$ cat src/rtl/shift_pkg.sv
// shift_pkg
//   Shared definitions for the RV32 shift issue stage:
//   - shift-type encodings used between decode and the shifter
//   - funct3 / funct7 values that identify the shift instructions
//   - state encoding of the two-entry output buffer
package shift_pkg;

  localparam logic [1:0] SHIFT_SRL = 2'b00;
  localparam logic [1:0] SHIFT_SLL = 2'b01;
  localparam logic [1:0] SHIFT_SRA = 2'b10;

  localparam logic [2:0] FUNCT3_SLL = 3'b001;
  localparam logic [2:0] FUNCT3_SR  = 3'b101;

  localparam logic [6:0] FUNCT7_BASE = 7'b0000000;
  localparam logic [6:0] FUNCT7_ALT  = 7'b0100000;

  typedef enum logic [1:0] {
    BUF_EMPTY = 2'b00,
    BUF_ONE   = 2'b01,
    BUF_FULL  = 2'b10
  } buf_state_e;

endpackage

$ cat src/rtl/shift_skid_buf.sv
// shift_skid_buf
//   Two-entry skid buffer (main entry M, skid entry S). Output data is
//   always taken from M; S only holds a second item while the consumer
//   stalls. in_ready is a flop so it does not depend combinationally on
//   out_ready.
//
//   Handshake: a transfer happens on a rising edge where valid and ready
//   are both high; the producer holds valid and data steady until that
//   edge, and ready never depends on valid.
//
// Ports:
//   clk, rst             clock, synchronous active-high reset
//   in_valid/in_ready    producer side
//   in_data  [W-1:0]     payload to store
//   out_ready            consumer accepts (out_valid = state_dbg != BUF_EMPTY)
//   out_data [W-1:0]     payload in M
//   state_dbg [1:0]      current buffer state (buf_state_e encoding)
module shift_skid_buf
  import shift_pkg::*;
#(
  parameter int W = 38
) (
  input  logic         clk,
  input  logic         rst,
  input  logic         in_valid,
  output logic         in_ready,
  input  logic [W-1:0] in_data,
  input  logic         out_ready,
  output logic [W-1:0] out_data,
  output logic [1:0]   state_dbg
);

  buf_state_e   state_q, state_d;
  logic [W-1:0] m_q, m_d;
  logic [W-1:0] s_q, s_d;
  logic         in_ready_q;
  logic         in_xfer;
  logic         out_xfer;

  assign in_xfer  = in_valid && in_ready_q;
  assign out_xfer = (state_q != BUF_EMPTY) && out_ready;

  always_comb begin
    state_d = state_q;
    m_d     = m_q;
    s_d     = s_q;
    case (state_q)
      BUF_EMPTY: begin
        if (in_xfer) begin
          m_d     = in_data;
          state_d = BUF_ONE;
        end
      end
      BUF_ONE: begin
        if (in_xfer && out_xfer) begin
          m_d = in_data;
        end else if (in_xfer) begin
          s_d     = in_data;
          state_d = BUF_FULL;
        end else if (out_xfer) begin
          state_d = BUF_EMPTY;
        end
      end
      BUF_FULL: begin
        // in_ready is low here, so only the drain case matters.
        if (out_xfer) begin
          m_d     = s_q;
          state_d = BUF_ONE;
        end
      end
      default: state_d = BUF_EMPTY;
    endcase
  end

  always_ff @(posedge clk) begin
    if (rst) begin
      state_q    <= BUF_EMPTY;
      m_q        <= '0;
      s_q        <= '0;
      in_ready_q <= 1'b1;
    end else begin
      state_q    <= state_d;
      m_q        <= m_d;
      s_q        <= s_d;
      // Registered form of (state != FULL): computed from the next state.
      in_ready_q <= (state_d != BUF_FULL);
    end
  end

  assign in_ready  = in_ready_q;
  assign out_data  = m_q;
  assign state_dbg = state_q;

endmodule

$ cat src/rtl/shift_issue_stage.sv
// shift_issue_stage
//   Registered RV32 shift execution stage. Decodes SLL/SRL/SRA (register
//   and immediate forms) from funct3/funct7, evaluates the shift and
//   stores {result, rd, illegal} in a two-entry skid buffer. One-cycle
//   latency, one result per cycle while out_ready is high.
//
//   Optional build macro SHIFT_ILLEGAL_CHECK_EN: when defined, non-shift
//   encodings are flagged through out_illegal with a zero result; when
//   undefined out_illegal is 0 and funct3[2] alone picks left/right.
//
// Ports:
//   clk, rst                     clock, synchronous active-high reset
//   in_valid / in_ready          request handshake (in_ready registered)
//   in_rs1, in_rs2               operand and register shift amount source
//   in_imm_shamt, in_is_imm      immediate shift amount and its select
//   in_funct3, in_funct7, in_rd  decode fields and destination tag
//   out_valid / out_ready        result handshake
//   out_result, out_rd, out_illegal  result payload
module shift_issue_stage
  import shift_pkg::*;
#(
  parameter int XLEN  = 32,
  parameter int TAG_W = 5
) (
  input  logic             clk,
  input  logic             rst,
  input  logic             in_valid,
  output logic             in_ready,
  input  logic [XLEN-1:0]  in_rs1,
  input  logic [XLEN-1:0]  in_rs2,
  input  logic [4:0]       in_imm_shamt,
  input  logic             in_is_imm,
  input  logic [2:0]       in_funct3,
  input  logic [6:0]       in_funct7,
  input  logic [TAG_W-1:0] in_rd,
  output logic             out_valid,
  input  logic             out_ready,
  output logic [XLEN-1:0]  out_result,
  output logic [TAG_W-1:0] out_rd,
  output logic             out_illegal
);

  localparam int PW = XLEN + TAG_W + 1;

  logic [1:0]      shift_type;
  logic            illegal;
  logic [4:0]      shamt;
  logic [XLEN-1:0] shift_res;
  logic [XLEN-1:0] result;
  logic [PW-1:0]   buf_in;
  logic [PW-1:0]   buf_out;
  logic [1:0]      buf_state;
  logic            unused_bits;

  assign shamt = in_is_imm ? in_imm_shamt : in_rs2[4:0];

`ifdef SHIFT_ILLEGAL_CHECK_EN
  always_comb begin
    shift_type = SHIFT_SRL;
    illegal    = 1'b1;
    case (in_funct3)
      FUNCT3_SLL: begin
        shift_type = SHIFT_SLL;
        illegal    = (in_funct7 != FUNCT7_BASE);
      end
      FUNCT3_SR: begin
        shift_type = in_funct7[5] ? SHIFT_SRA : SHIFT_SRL;
        illegal    = !((in_funct7 == FUNCT7_BASE) || (in_funct7 == FUNCT7_ALT));
      end
      default: illegal = 1'b1;
    endcase
  end
  assign unused_bits = ^in_rs2[XLEN-1:5];
`else
  always_comb begin
    shift_type = SHIFT_SRL;
    illegal    = 1'b0;
    if (!in_funct3[2]) begin
      shift_type = SHIFT_SLL;
    end else if (in_funct7[5]) begin
      shift_type = SHIFT_SRA;
    end
  end
  assign unused_bits = ^{in_rs2[XLEN-1:5], in_funct3[1:0], in_funct7[6], in_funct7[4:0]};
`endif

  always_comb begin
    case (shift_type)
      SHIFT_SLL: shift_res = in_rs1 << shamt;
      SHIFT_SRA: shift_res = $unsigned($signed(in_rs1) >>> shamt);
      default:   shift_res = in_rs1 >> shamt;
    endcase
  end

  // Illegal requests still occupy a buffer slot, but carry a zero result.
  assign result = illegal ? '0 : shift_res;
  assign buf_in = {result, in_rd, illegal};

  shift_skid_buf #(
    .W(PW)
  ) u_buf (
    .clk       (clk),
    .rst       (rst),
    .in_valid  (in_valid),
    .in_ready  (in_ready),
    .in_data   (buf_in),
    .out_ready (out_ready),
    .out_data  (buf_out),
    .state_dbg (buf_state)
  );

  assign out_valid = (buf_state != BUF_EMPTY);
  assign {out_result, out_rd, out_illegal} = buf_out;

endmodule

$ cat config.mk
export PLATFORM = asap7
export DESIGN_NAME = shift_issue_stage
export DESIGN_NICKNAME = d
export VERILOG_FILES = /design/src/rtl/shift_pkg.sv /design/src/rtl/shift_skid_buf.sv /design/src/rtl/shift_issue_stage.sv
export SDC_FILE = /design/constraint.sdc
export NUM_CORES = 1
export LEC_CHECK = 0
export BUFFER_PORTS_ARGS = -buffer_cell BUFx4_ASAP7_75t_R
export CORE_MARGIN = 1
export CORE_UTILIZATION = 45
export CORNER = TC
export DETAILED_ROUTE_END_ITERATION = 7
export PLACE_DENSITY = 0.7
export SLEW_MARGIN = 20
export SYNTH_ARGS = -nofsm -noshare
export SYNTH_HDL_FRONTEND = slang
export SYNTH_SLANG_ARGS = --single-unit
$ cat constraint.sdc
# times in ps, capacitances in fF
create_clock -name clk -period 450 [get_ports clk]
set_input_delay 22.5 -clock clk [delete_from_list [all_inputs] [get_ports clk]]
set_output_delay 22.5 -clock clk [all_outputs]
set_load 3 [all_outputs]
==> results.cfg, run 1 <==
[timing]
setup_tns_ps = 0
setup_violations = 0
skew_ps = 5.160
maxSlewViolCount = 0
grt_setup_unrepaired = no
period_share_pct = 84.20
hold_viol_final = 0
max_freq_mhz = 2639
fin_crit_ps = 378.9
max_slew_margin_pct = 38.06
tightestPinTransition_ps = 198.2

[cts]
cts_hold_buf = 6
path_clk_slew_ps = 25
cts_tree = built
cts_sinks = 77
cts-root-buf = BUFx4
cts_setup_buffers = 0
cts_resized = 0
clkLatencyLatePin_ps = 64
cts_max_level = 3
clockBufferDepth = 2
cts_buffers = 9

[routing]
drtIter0Drc = 454
first_pass_iters = 4
postRouteAntennaNets = 0
vias = 10685
drc_errors = 0
vias_per_cell = 9.032
wl_per_cell_um = 2.740
wirelength_mm = 3.242

[logic_synthesis]
ys_async_sr_fraction_pct = 0
synth-simple-area-share_pct = 17.67
seq_area_frac_synth_pct = 18.29
syn_avg_cell_area_um2 = 0.1191
synth_compound_area_share_pct = 54.22
synth_common_cells = OA211x2 (157), AO21x1 (145), BUFx2 (100)
syn_area_um2 = 122.8
ys_top_cells_by_area = DFFHQNx1 (18%), OA211x2 (15%), AO211x2 (11%)
yosysTopAreaCell = DFFHQNx1
synth_fa_ha_area_share_pct = 0
synth-xor-area-share_pct = 0
synth_cell_type_count = 35
synth_most_common_cell = OA211x2
ys.flop_type = DFFHQNx1
ys_ff_latch = 77
syn-num-nets = 1120
yosysTopAreaCellShare_pct = 18.29
yosys_warnings = 1
netlist_instances = 1031
synth_comb_area_leader = compound AO/OA/AOI/OAI gates

[power_and_ir_drop]
p_sw_share_pct = 34.94
seqPwrFrac_pct = 29.7
p_int_uw = 511.6
p_leak_nw = 111.8
p_switching_uw = 274.8
p_clk_share_pct = 21.8
combPwrFrac_pct = 48.6
max-vdd-ir-drop_uv = 4571
p_per_area_nw_per_um2 = 5894

[finish]
antenna_cells = 0
final_area_um2 = 133.5
final_nets = 1148
syn_to_final_growth_pct = 8.705
drive_gt1_share_pct = 46.28

[global_routing]
use_m3_pct = 21.15
grt_most_used_layer = M2
use_m4_pct = 2.523
grt_max_degree = 52
grt_usage_pct = 11.02
grt_first_pass_wirelength_mm = 4.949
first_global_vias = 9197
grt_overflow_total = 0
use_m2_pct = 28.27

[placement]
place.gp.congestion = 0.5947
placed_area_um2 = 130.7
portBuffers = 92
hpwl_mm = 2.472

[die]
fp.dieW_um = 18.52
row_count = 60
ioPinCount = 129
core-area_um2 = 266.8
die-area_um2 = 342.8
die_y_um = 18.52
initial_core_util_pct = 46.01

[worst_setup_path]
start_kind = input pin
path_max_fanout = 26
path_class = input pin to register
worstPathArrival_ps = 436
cp-end-kind = register
required_ps = 507

[hold_path]
hold_class = input pin to register

[outcome]
status = finished, final reports clean

[job]
max-cap-violations = 0
==> flip-flops by register name, summed over array words and instances, names as in the netlist <==
signal / flops
u_buf.state_dbg: 2
u_buf.in_ready: 1
u_buf.out_data: 37
u_buf.s_q: 37
==> stage by stage <==
| stage | hold slack (ps) | total power [mW] | std cells | util [%] | setup WS (ps) |
|---|---|---|---|---|---|
| 6_report | 7.211 | 0.7865 | 1183 | 50.02 | 71.12 |
| 3_5_place_dp | 62.90 | 0.6193 | 1162 | 48.97 | 14.85 |
| 5_1_grt | 4.094 | 0.8070 | 1183 | 50.02 | 61.77 |
| 4_1_cts | 3.725 | 0.7840 | 1183 | 50.02 | 77.27 |
| 2_1_floorplan | 33.14 | 0.5473 | 1031 | - | 87.74 |
| 3_3_place_gp | 62.15 | 0.6175 | 1162 | 48.97 | 19.82 |
==> cells in the final DEF, fill, tap and decap left out, types with 3 or more instances in the layout <==
cell type	count
OR2x2	16
OR4x1	20
BUFx2	6
AOI21x1	32
NOR2x1	13
BUFx3	21
AO211x2	57
AOI221x1	5
OA21x2	49
NAND2x1	44
AND3x1	41
OA211x2	157
AOI211x1	20
AO221x1	19
AO21x1	143
AO32x1	20
AND2x2	53
OR3x1	47
AND4x1	3
OAI21x1	15
INVx1	60
AO22x1	6
DFFHQNx1	77
BUFx4	101
BUFx6f	16
BUFx4f	3
==> worst paths after layout <==
kind / slack, ps / depth (start not counted) / startpoint / endpoint
min reg2reg: 62 / 1 / u_buf.out_data[13] / u_buf.out_data[13]
max reg2reg: 73 / 8 / u_buf.in_ready / u_buf.out_data[14]
min: 7 / 4 / out_ready / u_buf.state_dbg[1]
max: 71 / 10 / in_is_imm / u_buf.out_data[25]
==> power by group through the flow <==
| stage | combinational (mW) | clock [mW] | sequential, mW |
|---|---|---|---|
| after floorplan | 0.307 | 0 | 0.240 |
| after global placement | 0.376 | 0 | 0.242 |
| after detailed placement | 0.377 | 0 | 0.242 |
| after CTS | 0.379 | 0.172 | 0.233 |
| after global routing | 0.396 | 0.177 | 0.234 |
| final | 0.382 | 0.171 | 0.233 |
==> logic make-up (layout without fill, tap and decap cells) <==
kind of cell           Yosys count  in the layout
buffers and inverters          179            211
other                            1              1
AND/OR/NAND/NOR                241            241
flip-flops                      77             77
AO/OA/AOI/OAI                  533            533
==> cell type report <==
class	instances	area [um2]
fillers	1453	133.4
multi-input cells	774	88.28
flip-flops and latches	77	22.45
repair buffers	136	14.20
well taps	120	3.499
inverters	60	2.624
clock buffers	15	2.347
tie cells	1	0.04374
==> worst max-delay path, cell delays in order <==
cell and delay [ps]:
BUFx4 26, NAND2x1 51, OA211x2 74, AO21x1 34, OA211x2 39, OR3x1 42
OA211x2 43, OR4x1 40, OR2x2 26, AO32x1 30
==> routing by layer <==
| layer | vias up | routed length (um) |
|---|---|---|
| M1 | 3980 | - |
| M2 | 5834 | 1259 |
| M3 | 804 | 1520 |
| M4 | 67 | 402 |
| M5 | 0 | 60 |
| M6 | 0 | 0 |
| M7 | - | 0 |
Note: power is estimated with default switching activity, not from simulation.
==> inputs of run 2 (changes only) <==
PLACE_DENSITY = 0.73   (was 0.7)
clock period = 340 ps   (was 450 ps; I/O delays follow)
==> results.cfg, run 2 (same netlist as run 1, synthesis figures left out) <==
[outcome]
status = finished, final reports clean

[cts]
cts_tree = built
clkLatencyLatePin_ps = 64
cts_buffers = 9
clockBufferDepth = 2
cts_resized = 0
cts_sinks = 77
cts-root-buf = BUFx4
path_clk_slew_ps = 24
cts_max_level = 3

[timing]
maxSlewViolCount = 0
fin_crit_ps = 318.2
setup_violations = 0
period_share_pct = 93.58
max_slew_margin_pct = 52.70
tightestPinTransition_ps = 151.3
hold_viol_final = 0
max_freq_mhz = 3143
grt_setup_unrepaired = no
skew_ps = 3.733

[worst_setup_path]
rr_startpoint = u_buf.in_ready
worstPathArrival_ps = 377
r2r_cells = 8
path_max_fanout = 28
r2r_end = u_buf.out_data[32]
path_class = input pin to register
ff2ff_setup_slack_ps = 40
required_ps = 399
cp-end-kind = register
start_kind = input pin

[routing]
postRouteAntennaNets = 0
drtIter0Drc = 414
wl_per_cell_um = 2.608
vias = 11264
wirelength_mm = 3.390
vias_per_cell = 8.665
wl_m4_um = 416
drt-m2-wl_mm = 1.275
drc_errors = 0
top_layer = M5
first_pass_iters = 7
wl_m3_mm = 1.645

[power_and_ir_drop]
p_clk_share_pct = 20.1
max-vdd-ir-drop_uv = 5592
p_per_area_nw_per_um2 = 7550
p_switching_uw = 382.4
p_int_uw = 707.6
seqPwrFrac_pct = 28.3
p_leak_nw = 126.4
p_sw_share_pct = 35.08
combPwrFrac_pct = 51.6

[finish]
mostFrequentLayoutCell = OA211x2
antenna_cells = 0
fin_util_pct = 54.11
final_cell_mix = OA211x2 (157), AO21x1 (142), BUFx3 (120), BUFx4 (101), DFFHQNx1 (77)
final_area_um2 = 144.4
syn_to_final_growth_pct = 17.61
drive_gt1_share_pct = 51.69
final_nets = 1264

[placement]
portBuffers = 92
place.gp.congestion = 0.6176
hpwl_mm = 2.689
placed_area_um2 = 141.5

[die]
ioPinCount = 129
die_y_um = 18.52
initial_core_util_pct = 46.01
core-area_um2 = 266.8
die-area_um2 = 342.8
row_count = 60
fp.dieW_um = 18.52

[global_routing]
grt_usage_pct = 11.52
grt_first_pass_wirelength_mm = 5.157
first_global_vias = 9671
grt_max_degree = 35
grt_overflow_total = 0

[hold_path]
hold_depth = 3
holdCritStartpoint = in_rd[4]
holdPathEnd = u_buf.s_q[5]
hold_class = input pin to register

[job]
max-cap-violations = 0
[run 2: changes by cell type in the layout (fill, tap and decap cells not counted), sizes merged]
cell	before	now
BUF	151	266
INV	60	62
[run 2: repair_timing]
action,in CTS,in global routing
endpoints found under the setup margin,0,0
hold endpoints to repair,12,0
hold buffers,8,0
setup buffers,0,0
[run 2: worst max-delay path by stage]
stage / startpoint / to / slack (ps) / depth (start not counted)
CTS: in_is_imm / u_buf.s_q[30] / 26 / 11
detailed placement: in_is_imm / u_buf.s_q[30] / -41 / 11
finish: in_is_imm / u_buf.s_q[30] / 22 / 11
floorplan: in_is_imm / u_buf.out_data[25] / -11 / 12
global placement: in_is_imm / u_buf.s_q[30] / -40 / 11
global route: in_is_imm / u_buf.s_q[30] / 20 / 11
[run 2: final cells by class]
class	instances	area (um2)
timing repair buffer	252	25.19
tie	1	0.04374
clock buffer	14	2.085
clock inverter	2	0.1895
multi-input combinational	774	88.30
sequential	77	22.45
inverter	60	2.624
fill	1422	122.4
tap	120	3.499
[run 2: power groups by stage]
stage	clock network, mW	registers (mW)	logic (mW)
final	0.219	0.309	0.562
after global routing	0.228	0.310	0.580
after CTS	0.219	0.309	0.556
after detailed placement	0	0.320	0.554
after global placement	0	0.320	0.551
after floorplan	0	0.318	0.412
[run 2: critical path: stages]
cell	delay, ps
BUFx4	29
BUFx6f	26
OA21x2	34
BUFx6f	31
OA211x2	47
AO21x1	26
AND2x2	21
AO21x1	26
OA211x2	33
OR4x1	45
OA211x2	36
[run 2: per-stage QoR]
stage | setup WS, ps | total power [mW] | hold slack, ps | setup TNS, ps | cells
global route | 20.08 | 1.118 | 4.726 | 0 | 1300
floorplan | -10.77 | 0.7298 | 27.64 | -42.39 | 1031
CTS | 25.55 | 1.084 | 6.553 | 0 | 1300
detailed placement | -41.25 | 0.8741 | 57.63 | -1613 | 1276
finish | 21.83 | 1.090 | 8.155 | 0 | 1300
global placement | -39.61 | 0.8707 | 57.33 | -1490 | 1276
[run 2: per-layer routing]
| layer | track usage [%] | up-vias |
|---|---|---|
| M4 | 2.307 | 66 |
| M3 | 22.99 | 925 |
| M6 | 0 | 0 |
| M5 | 1.514 | 0 |
| M1 | - | 4213 |
| M2 | 29.00 | 6060 |
| M7 | 0 | - |
==> inputs of run 3 (changes only) <==
RECOVER_POWER = 50   (was unset)
==> results.cfg, run 3 (same netlist as run 1, synthesis figures left out) <==
[worst_setup_path]
worstPathArrival_ps = 386
path_class = input pin to register
start_kind = input pin
cp-end-kind = register
required_ps = 399
path_max_fanout = 9
r2r_cells = 7

[timing]
skew_ps = 3.621
max_freq_mhz = 3057
tightestPinTransition_ps = 148.2
grt_setup_unrepaired = no
setup_violations = 0
max_slew_margin_pct = 53.69
fin_crit_ps = 327.1
hold_viol_final = 0
maxSlewViolCount = 0
period_share_pct = 96.20

[cts]
cts_setup_buffers = 0
cts-root-buf = BUFx4
path_clk_slew_ps = 23
cts_sinks = 77
cts_max_level = 3
cts_tree = built
cts_buffers = 9
clockBufferDepth = 2
cts_resized = 0
clkLatencyLatePin_ps = 64

[routing]
drtIter0Drc = 387
vias = 11350
vias_per_cell = 8.731
first_pass_iters = 6
wl_per_cell_um = 2.615
drc_errors = 0
wirelength_mm = 3.399
postRouteAntennaNets = 0

[power_and_ir_drop]
p_leak_nw = 126.1
seqPwrFrac_pct = 28.3
combPwrFrac_pct = 51.5
p_total_mw = 1.090
max-vdd-ir-drop_uv = 5597
p_clk_share_pct = 20.1
p_per_area_nw_per_um2 = 7556
p_switching_uw = 383.2
p_int_uw = 706.6
p_sw_share_pct = 35.16

[finish]
drive_gt1_share_pct = 51.69
seq_area_um2 = 22.45
final_nets = 1264
antenna_cells = 0
fin_util_pct = 54.07
mostFrequentLayoutCell = OA211x2
fillCellCount = 1428
final_cell_mix = OA211x2 (157), AO21x1 (142), BUFx3 (111), BUFx4 (101), DFFHQNx1 (77)
multi_input_area_um2 = 88.30
syn_to_final_growth_pct = 17.51

[job]
max-cap-violations = 0

[global_routing]
grt_usage_pct = 11.52
grt_first_pass_wirelength_mm = 5.157
use_m4_pct = 2.307
grt_overflow_total = 0
grt_max_degree = 35
use_m3_pct = 22.99
first_global_vias = 9671
grt_most_used_layer = M2
use_m2_pct = 29.00

[die]
die-area_um2 = 342.8
ioPinCount = 129
core-area_um2 = 266.8
row_count = 60
fp.dieW_um = 18.52
die_y_um = 18.52
initial_core_util_pct = 46.01

[outcome]
status = finished, final reports clean

[hold_path]
hold_depth = 3
hold_class = input pin to register

[placement]
portBuffers = 92
place.gp.congestion = 0.6176
hpwl_mm = 2.689
[run 3: cell types whose count changed in the layout (fill, tap and decap cells not counted)]
cell	delta
BUFx2	+9
BUFx3	-9
[run 3: worst paths after layout]
kind,from,endpoint,slack (ps)
worst max-delay path,in_is_imm,u_buf.out_data[25],13
worst min-delay path,in_rd[4],u_buf.s_q[5],8
worst max register to register,u_buf.in_ready,u_buf.s_q[31],29
worst min register to register,u_buf.out_data[13],u_buf.out_data[13],62
[run 3: through the flow]
step | setup slack (ps) | hold slack (ps) | TNS (ps) | cell area [um2] | cells
global placement | -39.61 | 57.33 | -1490 | 141.5 | 1276
floorplan | -10.77 | 27.64 | -42.39 | 123.8 | 1031
global route | 11.00 | 4.726 | 0 | 144.3 | 1300
finish | 12.91 | 8.416 | 0 | 144.3 | 1300
detailed placement | -41.25 | 57.63 | -1613 | 141.5 | 1276
CTS | 25.55 | 6.553 | 0 | 144.4 | 1300
[run 3: cell type report]
cell class / count / share of cell area, %
inverter: 60 / 1.819
tie: 1 / 0.03032
sequential: 77 / 15.56
clock buffer: 14 / 1.445
multi-input combinational: 774 / 61.21
tap: 120 / 2.426
clock inverter: 2 / 0.1314
timing repair buffer: 252 / 17.37
[run 3: per-layer routing]
metal	routed length, um	up-vias
M7	0	-
M3	1655	948
M1	-	4213
M5	52	0
M6	0	0
M2	1272	6125
M4	418	64
[run 3: power groups by stage]
stage	Clock (mW)	Sequential [mW]	Combinational, mW
3_5_place_dp	0	0.320	0.554
3_3_place_gp	0	0.320	0.551
4_1_cts	0.219	0.309	0.556
2_1_floorplan	0	0.318	0.412
6_report	0.219	0.309	0.562
5_1_grt	0.228	0.310	0.579
[run 3: critical path, cell delays in order]
cell	delay [ps]
BUFx4	29
AND2x4	23
AO21x2	31
BUFx2	36
BUFx2	34
AO21x1	28
OA21x2	31
AO211x2	25
OA211x2	35
OR4x1	41
OR2x2	25
AO32x1	29
[run 3: what timing repair did]
action                     in CTS  in global routing
hold buffers                    8                  0
hold endpoints to repair       12                  0
setup endpoints to repair       0                  0
